### config.mk
export PLATFORM = ihp-sg13g2
export DESIGN_NAME = cmd_init_sequencer
export DESIGN_NICKNAME = d
export VERILOG_FILES = /design/src/rtl/cmd_init_sequencer_pkg.sv /design/src/rtl/cmd_init_sequencer_fifo.sv /design/src/rtl/cmd_init_sequencer.sv
export SDC_FILE = /design/constraint.sdc
export NUM_CORES = 1
export LEC_CHECK = 0
export ABC_AREA = 1
export BUFFER_PORTS_ARGS = -buffer_cell sg13g2_buf_4
export CORE_ASPECT_RATIO = 0.5
export CORE_MARGIN = 20
export CORE_UTILIZATION = 38
export CTS_BUF_LIST = sg13g2_buf_8
export CTS_CLUSTER_DIAMETER = 50
export DETAILED_ROUTE_END_ITERATION = 16
export PLACE_DENSITY = 0.56
export SLEW_MARGIN = 20
export SYNTH_ARGS = -nofsm -noshare
export SYNTH_HDL_FRONTEND = slang
export SYNTH_SLANG_ARGS = --single-unit
### constraint.sdc
create_clock -name clk -period 1.7 [get_ports clk]
set_clock_uncertainty 0.1 [all_clocks]
set_input_delay 0.085 -clock clk [delete_from_list [all_inputs] [get_ports clk]]
set_output_delay 0.085 -clock clk [all_outputs]
set_load 0.01 [all_outputs]
### src/rtl/cmd_init_sequencer_pkg.sv
// Shared types and defaults for the command-stream init sequencer.
package cmd_init_sequencer_pkg;

  typedef enum logic {
    INIT = 1'b0,
    PASS = 1'b1
  } state_t;

  localparam logic [31:0] INIT_CODE_PREAMBLE = 32'hF100_0000;
  localparam logic [31:0] INIT_CODE_RESET    = 32'hF000_0000;
  localparam logic [63:0] DEFAULT_INIT_CODES = {INIT_CODE_PREAMBLE, INIT_CODE_RESET};

  // Index must be able to hold NUM_INIT itself (the "sequence exhausted" value).
  function automatic int unsigned idx_width(input int unsigned n);
    return (n < 1) ? 1 : $clog2(n + 1);
  endfunction

endpackage

### src/rtl/cmd_init_sequencer_fifo.sv
// Synchronous power-of-2 FIFO buffering upstream commands; no pop-through at full.
module cmd_fifo #(
  parameter int unsigned WIDTH = 32,
  parameter int unsigned DEPTH = 4
) (
  input  logic             clk,
  input  logic             rst,
  input  logic             push,
  input  logic [WIDTH-1:0] din,
  input  logic             pop,
  output logic [WIDTH-1:0] dout,
  output logic             full,
  output logic             empty
);

  localparam int unsigned AW = $clog2(DEPTH);
  localparam int unsigned CW = AW + 1;

  logic [WIDTH-1:0] mem [DEPTH];
  logic [AW-1:0]    wr_ptr;
  logic [AW-1:0]    rd_ptr;
  logic [CW-1:0]    count;
  logic             do_push;
  logic             do_pop;

  assign full    = (count == CW'(DEPTH));
  assign empty   = (count == '0);
  assign do_push = push & ~full;
  assign do_pop  = pop & ~empty;
  assign dout    = mem[rd_ptr];

  always_ff @(posedge clk) begin
    if (do_push) mem[wr_ptr] <= din;
  end

  always_ff @(posedge clk) begin
    if (rst) begin
      wr_ptr <= '0;
      rd_ptr <= '0;
      count  <= '0;
    end else begin
      if (do_push) wr_ptr <= wr_ptr + 1'b1;
      if (do_pop)  rd_ptr <= rd_ptr + 1'b1;
      case ({do_push, do_pop})
        2'b10:   count <= count + 1'b1;
        2'b01:   count <= count - 1'b1;
        default: count <= count;
      endcase
    end
  end

endmodule

### src/rtl/cmd_init_sequencer.sv
// Command-stream head: emits INIT_CODES after reset, then forwards buffered upstream words.
// Optional replay port enabled by defining CMD_INIT_SEQ_REPLAY_EN.
module cmd_init_sequencer
  import cmd_init_sequencer_pkg::*;
#(
  parameter int unsigned                WIDTH      = 32,
  parameter int unsigned                NUM_INIT   = 2,
  parameter logic [NUM_INIT*WIDTH-1:0]  INIT_CODES = DEFAULT_INIT_CODES,
  parameter int unsigned                DEPTH      = 4
) (
  input  logic             clk,
  input  logic             rst,
  input  logic             cmd_in_valid,
  output logic             cmd_in_ready,
  input  logic [WIDTH-1:0] cmd_in,
  input  logic             cmd_out_ready,
  output logic             cmd_out_valid,
  output logic [WIDTH-1:0] cmd_out,
  output logic             busy
`ifdef CMD_INIT_SEQ_REPLAY_EN
  ,
  input  logic             replay
`endif
);

  localparam int unsigned    IW   = idx_width(NUM_INIT);
  localparam logic [IW-1:0]  LAST = IW'(NUM_INIT - 1);

  state_t           state, state_nxt;
  logic [IW-1:0]    idx, idx_nxt;
  logic             valid_nxt;
  logic [WIDTH-1:0] out_nxt;
  logic [WIDTH-1:0] init_word;
  logic             ld;
  logic             from_init;
  logic             replay_req;
  logic             fifo_pop;
  logic             fifo_full;
  logic             fifo_empty;
  logic [WIDTH-1:0] fifo_dout;

`ifdef CMD_INIT_SEQ_REPLAY_EN
  assign replay_req = replay & (state == PASS);
`else
  assign replay_req = 1'b0;
`endif

  assign ld           = ~cmd_out_valid | cmd_out_ready;
  assign from_init    = (state == INIT) && (idx <= LAST);
  assign cmd_in_ready = ~fifo_full;
  assign busy         = (state == INIT);

  cmd_fifo #(
    .WIDTH (WIDTH),
    .DEPTH (DEPTH)
  ) u_fifo (
    .clk   (clk),
    .rst   (rst),
    .push  (cmd_in_valid),
    .din   (cmd_in),
    .pop   (fifo_pop),
    .dout  (fifo_dout),
    .full  (fifo_full),
    .empty (fifo_empty)
  );

  always_comb begin
    init_word = '0;
    for (int unsigned i = 0; i < NUM_INIT; i++) begin
      if (idx == IW'(i)) init_word = INIT_CODES[i*WIDTH +: WIDTH];
    end
  end

  always_ff @(posedge clk) begin
    if (rst) begin
      state         <= INIT;
      idx           <= IW'(1);
      cmd_out_valid <= 1'b1;
      cmd_out       <= INIT_CODES[WIDTH-1:0];
    end else begin
      state         <= state_nxt;
      idx           <= idx_nxt;
      cmd_out_valid <= valid_nxt;
      cmd_out       <= out_nxt;
    end
  end

  // Index past the table (NUM_INIT = 1 after reset) means the init run is already complete.
  always_comb begin
    state_nxt = state;
    idx_nxt   = idx;
    if (replay_req) begin
      state_nxt = INIT;
      idx_nxt   = '0;
    end else if (ld && state == INIT) begin
      if (from_init) begin
        idx_nxt = idx + 1'b1;
        if (idx == LAST) state_nxt = PASS;
      end else begin
        state_nxt = PASS;
      end
    end
  end

  // On a replay edge the current word may retire, but nothing new loads until INIT resumes.
  always_comb begin
    valid_nxt = cmd_out_valid;
    out_nxt   = cmd_out;
    fifo_pop  = 1'b0;
    if (replay_req) begin
      if (ld) valid_nxt = 1'b0;
    end else if (ld) begin
      if (from_init) begin
        out_nxt   = init_word;
        valid_nxt = 1'b1;
      end else if (!fifo_empty) begin
        out_nxt   = fifo_dout;
        valid_nxt = 1'b1;
        fifo_pop  = 1'b1;
      end else begin
        valid_nxt = 1'b0;
      end
    end
  end

endmodule
==> impl_metrics.yaml, run 1 <==
critical_path:
  cp.required_ns: 1.76
  r2r_setup_slack_ns: 0.34
  crit_fanout: 8
  crit_buf_inv: 2
  critPathLaunchType: "flip-flop"
  critPathCaptureType: "flip-flop"
  cpPeakStageDelay_ns: 0.23
  path_class: "flip-flop to flip-flop"
  cp_slowest_cell: "nand3b_1"
  path_depth: 6
  r2r_cells: 6
  critical_path.cell_chain: "nor2_2 -> a21oi_2 -> nand3b_1 -> buf_4 -> buf_1 -> o21ai_1"
  r2r_start: "u_fifo.count[0]"
  cpLargestDelayFamily: "simple AND/OR/NAND/NOR gates"
  cp.arrival_ns: 1.42
  cp-startpoint: "u_fifo.count[0]"
  crit_path_end: "u_fifo.mem[0][16]"
  reg2reg_to: "u_fifo.mem[0][16]"
worst_hold_path:
  hp-start: "u_fifo.mem[2][26]"
  hp-class: "flip-flop to flip-flop"
routing:
  drtPass1Iterations: 4
  vias: 6452
  first_iter_violations: 221
  drc_errors: 0
  ant_nets: 0
  viasPerCell: 5.15
  wl_um: 26600
  wire_per_inst_um: 21.2
floorplanning:
  dieWidth_um: 317
  io_pins: 71
  std_cell_rows: 35
  die_area_um2: 56700
  initial_core_util: 0.399
  taps: 0
  fp.dieH_um: 179
  core_area_um2: 36600
sta:
  fin_crit_sh: 0.800
  tns_ns: 0
  slew_headroom: 0.915
  slew_viol_final: 0
  layout_min_cycle_time_ns: 1.36
  rsz0062_at_grt: "false"
  hold_viol_final: 0
  drv_fanout: 1
  finalSetupViolations: 0
  worstMarginPinSlew_ns: 0.212
  fmax_mhz: 735
  worst_hold_slack_ns: 0.186
clock_network:
  clockBufferDepth: 3
  post_cts_resized: 0
  cts_htree_levels: 5
  clk_pin_slew_ns: 0.03
  post-cts-setup-buffers: 0
  cts-root-buf: "buf_8"
  numCtsBuffers: 49
  cts_tree: "built"
  clock-sinks: 173
  clkLatencyLatePin_ns: 0.30
layout:
  area_growth_pct: 26.7
  final_layout_size_suffix_gt1_frac: 0.118
  nets: 1279
  final_cells: 1254
  num_antenna_cells: 0
power:
  power_density_nw_per_um2: 690
  ir_drop_uv: 12900
  leakage_nw: 1240
grt:
  first_global_vias: 6760
  grt_use_total: 0.0628
  grt_pass1_wl_um: 42700
  grt_start_max_net_pins: 17
  overflow: 0
  antenna_found_initial: 0
synth:
  seq_area_frac_synth: 0.580
  synth_cell_type_count: 26
  synth_top_area_frac: 0.580
  synthTopCellsByArea: "dfrbpq_1, o21ai_1, nand2_1"
  ys.flop_type: "dfrbpq_1"
  synth_most_common_cell: "o21ai_1"
  synth_common_cells: "o21ai_1, nand2_1, dfrbpq_1, inv_1, a21oi_1"
  syn_area_um2: 14600
  netlist_instances: 882
  syn_area_per_cell_um2: 16.6
  yosys_register_bits: 173
  yosys.area.top_type: "dfrbpq_1"
  yosysWarnings: 1
placement:
  dp_hpwl_um: 20200
  port_buffers: 70
  dpl.cell_count: 1157
  gp_congestion: 0.472
run_status:
  outcome: "finished, violations left"
  violations: "fanout limit"
job:
  cap_violations: 0
==> flip-flops by register name, indices dropped and copies added, names as in the netlist, named ones only <==
name,flops
state,1
u_fifo.rd_ptr,2
u_fifo.count,3
cmd_out,32
idx,2
u_fifo.wr_ptr,2
u_fifo.mem,128
cmd_out_valid,1
==> metrics by stage <==
step / power [mW] / setup slack, ns / area [um2] / utilization
after CTS: 12.9 / 0.337 / 18500 / 0.505
after floorplan: 8.85 / 0.670 / 15900 / -
final: 12.8 / 0.339 / 18500 / 0.505
after global routing: 13.4 / 0.219 / 18500 / 0.505
after global placement: 9.38 / 0.372 / 16700 / 0.456
after detailed placement: 9.44 / 0.355 / 16700 / 0.456
==> routing by layer <==
layer	GRT usage	routed length [um]	up-vias
Metal3	0.102	11700	56
Metal5	0	4	-
Metal1	-	-	3580
Metal2	0.156	14700	2814
Metal4	0	170	2
==> timing repair <==
item,CTS,global route
endpoints found under the hold margin,139,0
setup endpoints to repair,0,0
hold buffers,35,0
==> power breakdown <==
group / internal, mW / switching, mW
registers: 7.15 / 0.413
logic: 0.789 / 1.08
clock network: 2.13 / 1.22
==> cells in the final DEF (no fill, tap or decap), types with 2 or more instances in the layout <==
cell,instances
o21ai_1,224
nand2_1,197
dfrbpq_1,173
tiehi,173
inv_1,95
buf_1,76
a21oi_1,74
buf_4,73
buf_8,52
nor2_1,38
dlygate4sd3_1,35
buf_2,11
nand3_1,7
nand2_2,4
nor3_1,4
nor2_2,3
nand2b_1,3
a21oi_2,2
a21o_1,2
==> worst register-to-register path, stage by stage, from the launching register on <==
cell	delay, ns
dfrbpq_1	0.22
nor2_2	0.10
a21oi_2	0.12
nand3b_1	0.23
buf_4	0.16
buf_1	0.16
o21ai_1	0.13
==> kinds of logic (layout without fill, tap and decap cells) <==
group,Yosys count,after routing,share of synthesized area
xor gates and xnor gates,1,1,0.000993
buffers and inverters,144,344,0.0947
DFF,173,173,0.580
AOI/OAI and AO/OA,303,303,0.190
other,1,173,0.000497
and+or+nand+nor,260,260,0.134
==> cell type report <==
class                      instances  area, um2
fill                            2096      18100
inverter                          84        464
clock inverter                    13       70.8
sequential                       173       8480
tie                              173       1260
timing repair buffer             198       2350
clock buffer                      49       1160
multi-input combinational        564       4740
==> worst min path at each step <==
stage / cells after the start / end
after detailed placement: 2 / cmd_out[0]
final: 2 / u_fifo.mem[2][26]
after global placement: 2 / cmd_out[0]
after floorplan: 2 / u_fifo.mem[0][20]
after global routing: 3 / cmd_out[0]
after CTS: 3 / cmd_out[0]
Power figures use the tool's default switching activity.
==> run 2: changes to the inputs <==
Settings changed: PLACE_DENSITY 0.56 to 0.59.
Clock period 1.7 ns to 1.2 ns, I/O delays scaled along.
==> run 2 against run 1 <==
  * The run ends with fanout limit, setup timing unresolved
  * Routed wire length grew 2.7%
  * Critical endpoint is now u_fifo.mem[2][6]
  * Non-clock buffer count grew 25
  * Core utilization grew 2.9 points
==> impl_metrics.yaml, run 2 (synthesis results as in run 1) <==
run_status:
  outcome: "finished, violations left"
  violations: "fanout limit, setup timing"
critical_path:
  crit_fanout: 8
  critical_path.cell_chain: "nor2_2 -> a21oi_2 -> nand3_1 -> buf_8 -> buf_8 -> buf_16 -> o21ai_1"
  reg2reg_to: "u_fifo.mem[2][6]"
  cp-startpoint: "u_fifo.count[1]"
  cpLargestDelayFamily: "buffers and inverters"
  r2r_cells: 7
  path_depth: 7
  r2r_setup_slack_ns: -0.03
  cpPeakStageDelay_ns: 0.19
  cp.required_ns: 1.26
  critPathCaptureType: "flip-flop"
  crit_top_cell: "buf_8"
  cp_slowest_cell: "dfrbpq_2"
  r2r_start: "u_fifo.count[1]"
  crit_path_end: "u_fifo.mem[2][6]"
  critPathLaunchType: "flip-flop"
  crit_buf_inv: 3
  cp.arrival_ns: 1.29
  path_class: "flip-flop to flip-flop"
clock_network:
  clk_pin_slew_ns: 0.03
  clockBufferDepth: 3
  cts_tree: "built"
  clkLatencyLatePin_ns: 0.30
  cts-root-buf: "buf_8"
  clock-sinks: 173
  numCtsBuffers: 49
  cts_htree_levels: 5
job:
  cap_violations: 0
layout:
  area_growth_pct: 34.1
  num_antenna_cells: 0
  final_layout_size_suffix_gt1_frac: 0.170
  reg_top3: "u_fifo.mem: 128 flops, cmd_out: 32 flops, u_fifo.count: 3 flops"
  regMostFlops: "u_fifo.mem"
  final_area_um2: 19600
  largest_register_ff_count: 128
  final_common_cell: "o21ai_1"
  nets: 1304
  post-route-util: 0.535
  fillers: 2052
  final_cell_mix: "o21ai_1, nand2_1, tiehi, dfrbpq_1, inv_1"
  final_cells: 1279
sta:
  finalSetupViolations: 1
  drv_fanout: 1
  worstMarginPinSlew_ns: 0.203
  slew_headroom: 0.919
  slew_viol_final: 0
  layout_min_cycle_time_ns: 1.23
  fmax_mhz: 816
  hold_viol_final: 0
  rsz0062_at_grt: "true"
  worst_hold_slack_ns: 0.185
  layout_setup_ws_ns: -0.0250
  fin_crit_sh: 1.02
power:
  ir_drop_uv: 12500
  p_sw_mw: 3.96
  pwr-share-clk: 0.256
  internal_power_mw: 14.7
  power_density_nw_per_um2: 950
  seqPwrFrac: 0.575
  leakage_nw: 1200
  comb_power_share: 0.168
  p_sw_frac: 0.213
floorplanning:
  std_cell_rows: 35
  initial_core_util: 0.399
  core_area_um2: 36600
  dieWidth_um: 317
  die_area_um2: 56700
  taps: 0
  io_pins: 71
  fp.dieH_um: 179
routing:
  dr_wl_metal3_um: 11400
  wl_metal2_um: 15700
  vias: 6594
  viasPerCell: 5.16
  first_iter_violations: 201
  drtPass1Iterations: 4
  wl_um: 27300
  drc_errors: 0
  ant_nets: 0
  metal4WireLength_um: 225
  wire_per_inst_um: 21.3
grt:
  first_global_vias: 6869
  grt_use_total: 0.0639
  overflow: 0
  grt_start_max_net_pins: 17
  grt_pass1_wl_um: 43500
  antenna_found_initial: 0
placement:
  port_buffers: 70
  dpl.cell_count: 1161
  gp_congestion: 0.474
  dp_hpwl_um: 20100
  placed_cell_area_um2: 17100
worst_hold_path:
  hp-class: "flip-flop to flip-flop"
  hp-start: "u_fifo.mem[0][14]"
run 2: cell types whose count changed in the layout (fill, tap and decap cells not counted), sizes merged:
cell	previous run	this run
buf	212	236
dlygate4sd3	35	36
run 2: area by class of cell:
| cell class | instances | area [um2] | area share |
|---|---|---|---|
| Clock buffer | 49 | 1160 | 0.0590 |
| Clock inverter | 13 | 70.8 | 0.00361 |
| Inverter | 84 | 464 | 0.0237 |
| Multi-Input combinational cell | 564 | 4780 | 0.244 |
| Sequential cell | 173 | 8480 | 0.433 |
| Tie cell | 173 | 1260 | 0.0641 |
| Timing Repair Buffer | 223 | 3380 | 0.173 |
run 2: what timing repair did:
action,4_1_cts,5_1_grt
pin swaps,1,11
gates resized for setup,1,66
endpoints found under the setup margin,15,131
endpoints found under the hold margin,141,4
hold buffers,35,1
setup buffers,1,19
run 2: worst reg2reg max path: cells and delay by family (launching register included):
kind                   cells  stage delay, ns
buffers and inverters      3            0.29
AND/OR/NAND/NOR            2            0.26
AO/OA/AOI/OAI              2            0.24
flip-flops                 1            0.19
run 2: power groups by stage:
| stage | Combinational (mW) | Sequential, mW | Clock (mW) |
|---|---|---|---|
| after CTS | 2.97 | 10.7 | 4.86 |
| final | 3.14 | 10.7 | 4.77 |
| after global placement | 2.82 | 10.7 | 0 |
| after floorplan | 1.91 | 10.6 | 0 |
| after detailed placement | 2.88 | 10.8 | 0 |
| after global routing | 3.55 | 10.8 | 5.11 |
run 2: worst min path at each step:
| stage | end | slack [ns] | cells past startpoint |
|---|---|---|---|
| final | u_fifo.mem[0][14] | 0.19 | 2 |
| after global routing | u_fifo.rd_ptr[1] | 0.18 | 3 |
| after CTS | u_fifo.mem[1][4] | -0.1 | 3 |
| after detailed placement | state | 0.11 | 2 |
| after global placement | state | 0.11 | 2 |
| after floorplan | u_fifo.mem[0][20] | 0.11 | 2 |
run 2: per-stage QoR:
step	total power [mW]	worst slack, ns	setup TNS, ns
after CTS	18.6	-0.0112	-0.0162
after floorplan	12.5	0.170	0
final	18.6	-0.0250	-0.0250
after detailed placement	13.7	-0.0418	-0.180
after global placement	13.6	0.0330	0
after global routing	19.5	-0.103	-2.32
run 2: metal layers:
| metal | up-vias | share of wire | GRT usage |
|---|---|---|---|
| Metal4 | 0 | 0.0082 | 0 |
| Metal1 | 3635 | - | - |
| Metal3 | 53 | 0.42 | 0.100 |
| Metal2 | 2906 | 0.57 | 0.163 |
| Metal5 | - | 0 | 0 |
==> run 3: changes to the inputs <==
Settings changed: SETUP_SLACK_MARGIN from default to 0.02.
==> run 3 against run 2 <==
  * Power increased by 0.26%
  * Final area increased by 1.1%
  * Cell count increased by 0.23%
  * Maximum frequency increased by 3.4%
  * Non-clock buffer count increased by 3
  * The run ends with fanout limit unresolved
  * Sequential power about the same
  * Count of clock-buffer cells in the layout unchanged
  * Setup slack improved by 0.041 ns
==> impl_metrics.yaml, run 3 (synthesis results as in run 1) <==
run_status:
  outcome: "finished, violations left"
  violations: "fanout limit"
critical_path:
  critical_path.cell_chain: "nor2_2 -> a21oi_2 -> nand3_1 -> buf_8 -> buf_8 -> buf_16 -> o21ai_1"
  cp_slowest_cell: "dfrbpq_1"
  crit_top_cell: "buf_8"
  cpLargestDelayFamily: "buffers and inverters"
  path_class: "flip-flop to flip-flop"
  reg2reg_to: "u_fifo.mem[2][6]"
  cp.arrival_ns: 1.25
  r2r_cells: 7
  cpPeakStageDelay_ns: 0.19
  crit_fanout: 8
  crit_buf_inv: 3
  r2r_start: "u_fifo.count[0]"
  cp.required_ns: 1.26
  critPathLaunchType: "flip-flop"
  r2r_setup_slack_ns: 0.02
  critPathCaptureType: "flip-flop"
sta:
  fin_crit_sh: 0.987
  fmax_mhz: 844
  layout_min_cycle_time_ns: 1.18
  hold_viol_final: 0
  slew_viol_final: 0
  tns_ns: 0
  finalSetupViolations: 0
  drv_fanout: 1
  worstMarginPinSlew_ns: 0.188
  rsz0062_at_grt: "true"
  slew_headroom: 0.925
clock_network:
  clockBufferDepth: 3
  numCtsBuffers: 49
  clock-sinks: 173
  clkLatencyLatePin_ns: 0.31
  cts_htree_levels: 5
  cts_tree: "built"
  clk_pin_slew_ns: 0.03
  cts-root-buf: "buf_8"
routing:
  first_iter_violations: 207
  wire_per_inst_um: 21.5
  wl_um: 27600
  vias: 6660
  drc_errors: 0
  viasPerCell: 5.20
  ant_nets: 0
  drtPass1Iterations: 4
floorplanning:
  die_area_um2: 56700
  fp.dieH_um: 179
  dieWidth_um: 317
  io_pins: 71
  taps: 0
  initial_core_util: 0.399
  core_area_um2: 36600
  std_cell_rows: 35
worst_hold_path:
  worstHoldEndpoint: "u_fifo.mem[0][14]"
  hp-start: "u_fifo.mem[0][14]"
  whs_path_depth: 2
  hp-class: "flip-flop to flip-flop"
grt:
  grt_use_total: 0.0643
  antenna_found_initial: 0
  grt_pass1_wl_um: 43700
  overflow: 0
  grt_start_max_net_pins: 17
  first_global_vias: 6883
layout:
  final_common_cell: "o21ai_1"
  area_growth_pct: 35.6
  nets: 1307
  final_cells: 1282
  post-route-util: 0.541
  largest_register_ff_count: 128
  num_antenna_cells: 0
  reg_top3: "u_fifo.mem: 128 flops, cmd_out: 32 flops, u_fifo.count: 3 flops"
  final_cell_mix: "o21ai_1, nand2_1, tiehi, dfrbpq_1, inv_1"
  regMostFlops: "u_fifo.mem"
  final_layout_size_suffix_gt1_frac: 0.176
placement:
  dp_hpwl_um: 20100
  port_buffers: 70
  gp_congestion: 0.474
  dpl.cell_count: 1161
power:
  power_density_nw_per_um2: 942
  finalPower_mw: 18.7
  ir_drop_uv: 11300
  leakage_nw: 1190
job:
  cap_violations: 0
[run 3: cell count changes in the layout (fill, tap and decap cells not counted), sizes merged]
cell,before,now
buf,236,239
[run 3: per-layer routing]
metal,vias up,track usage,wire [um]
Metal4,8,0,477
Metal1,3636,-,-
Metal5,-,0,62
Metal2,2915,0.165,15700
Metal3,101,0.100,11300
[run 3: repair_timing]
| item | CTS | global route |
|---|---|---|
| endpoints found under the hold margin | 141 | 0 |
| pin swaps | 4 | 22 |
| endpoints found under the setup margin | 40 | 126 |
| gates resized for setup | 8 | 78 |
| hold buffers | 36 | 0 |
| setup buffers | 9 | 15 |
[run 3: metrics by stage]
step	hold WS [ns]	cell area [um2]	setup WS (ns)
after detailed placement	0.108	17100	-0.0418
after global placement	0.110	17100	0.0330
after CTS	0.159	19100	0.0222
final	0.185	19800	0.0158
after global routing	0.179	19800	-0.0538
after floorplan	0.112	15900	0.170
[run 3: worst max path at each step]
stage,startpoint,to,slack [ns],cells after the start
6_report,u_fifo.count[0],u_fifo.mem[2][6],0.02,7
5_1_grt,u_fifo.count[0],u_fifo.mem[2][6],-0.05,7
4_1_cts,u_fifo.count[0],cmd_out[20],0.02,7
3_5_place_dp,u_fifo.count[0],u_fifo.mem[2][6],-0.04,8
3_3_place_gp,u_fifo.count[0],u_fifo.mem[3][26],0.03,8
2_1_floorplan,u_fifo.count[0],u_fifo.mem[3][10],0.17,8
[run 3: worst min-delay path: cells and delay by family (launching register included)]
family	cells	cell delay [ns]
AO/OA/AOI/OAI	1	0.04
flip-flops	1	0.17
AND/OR/NAND/NOR	1	0.04
[run 3: cell type report]
type | count | area, um2
inverter | 84 | 464
clock buffer | 49 | 1160
timing repair buffer | 226 | 3580
multi-input combinational | 564 | 4810
tie | 173 | 1260
clock inverter | 13 | 70.8
fill | 2029 | 16800
sequential | 173 | 8480
[run 3: report_power, final]
part | switching, mW | total [mW] | internal [mW]
registers | 0.587 | 10.7 | 10.1
logic | 1.64 | 3.17 | 1.53
clock network | 1.75 | 4.77 | 3.02
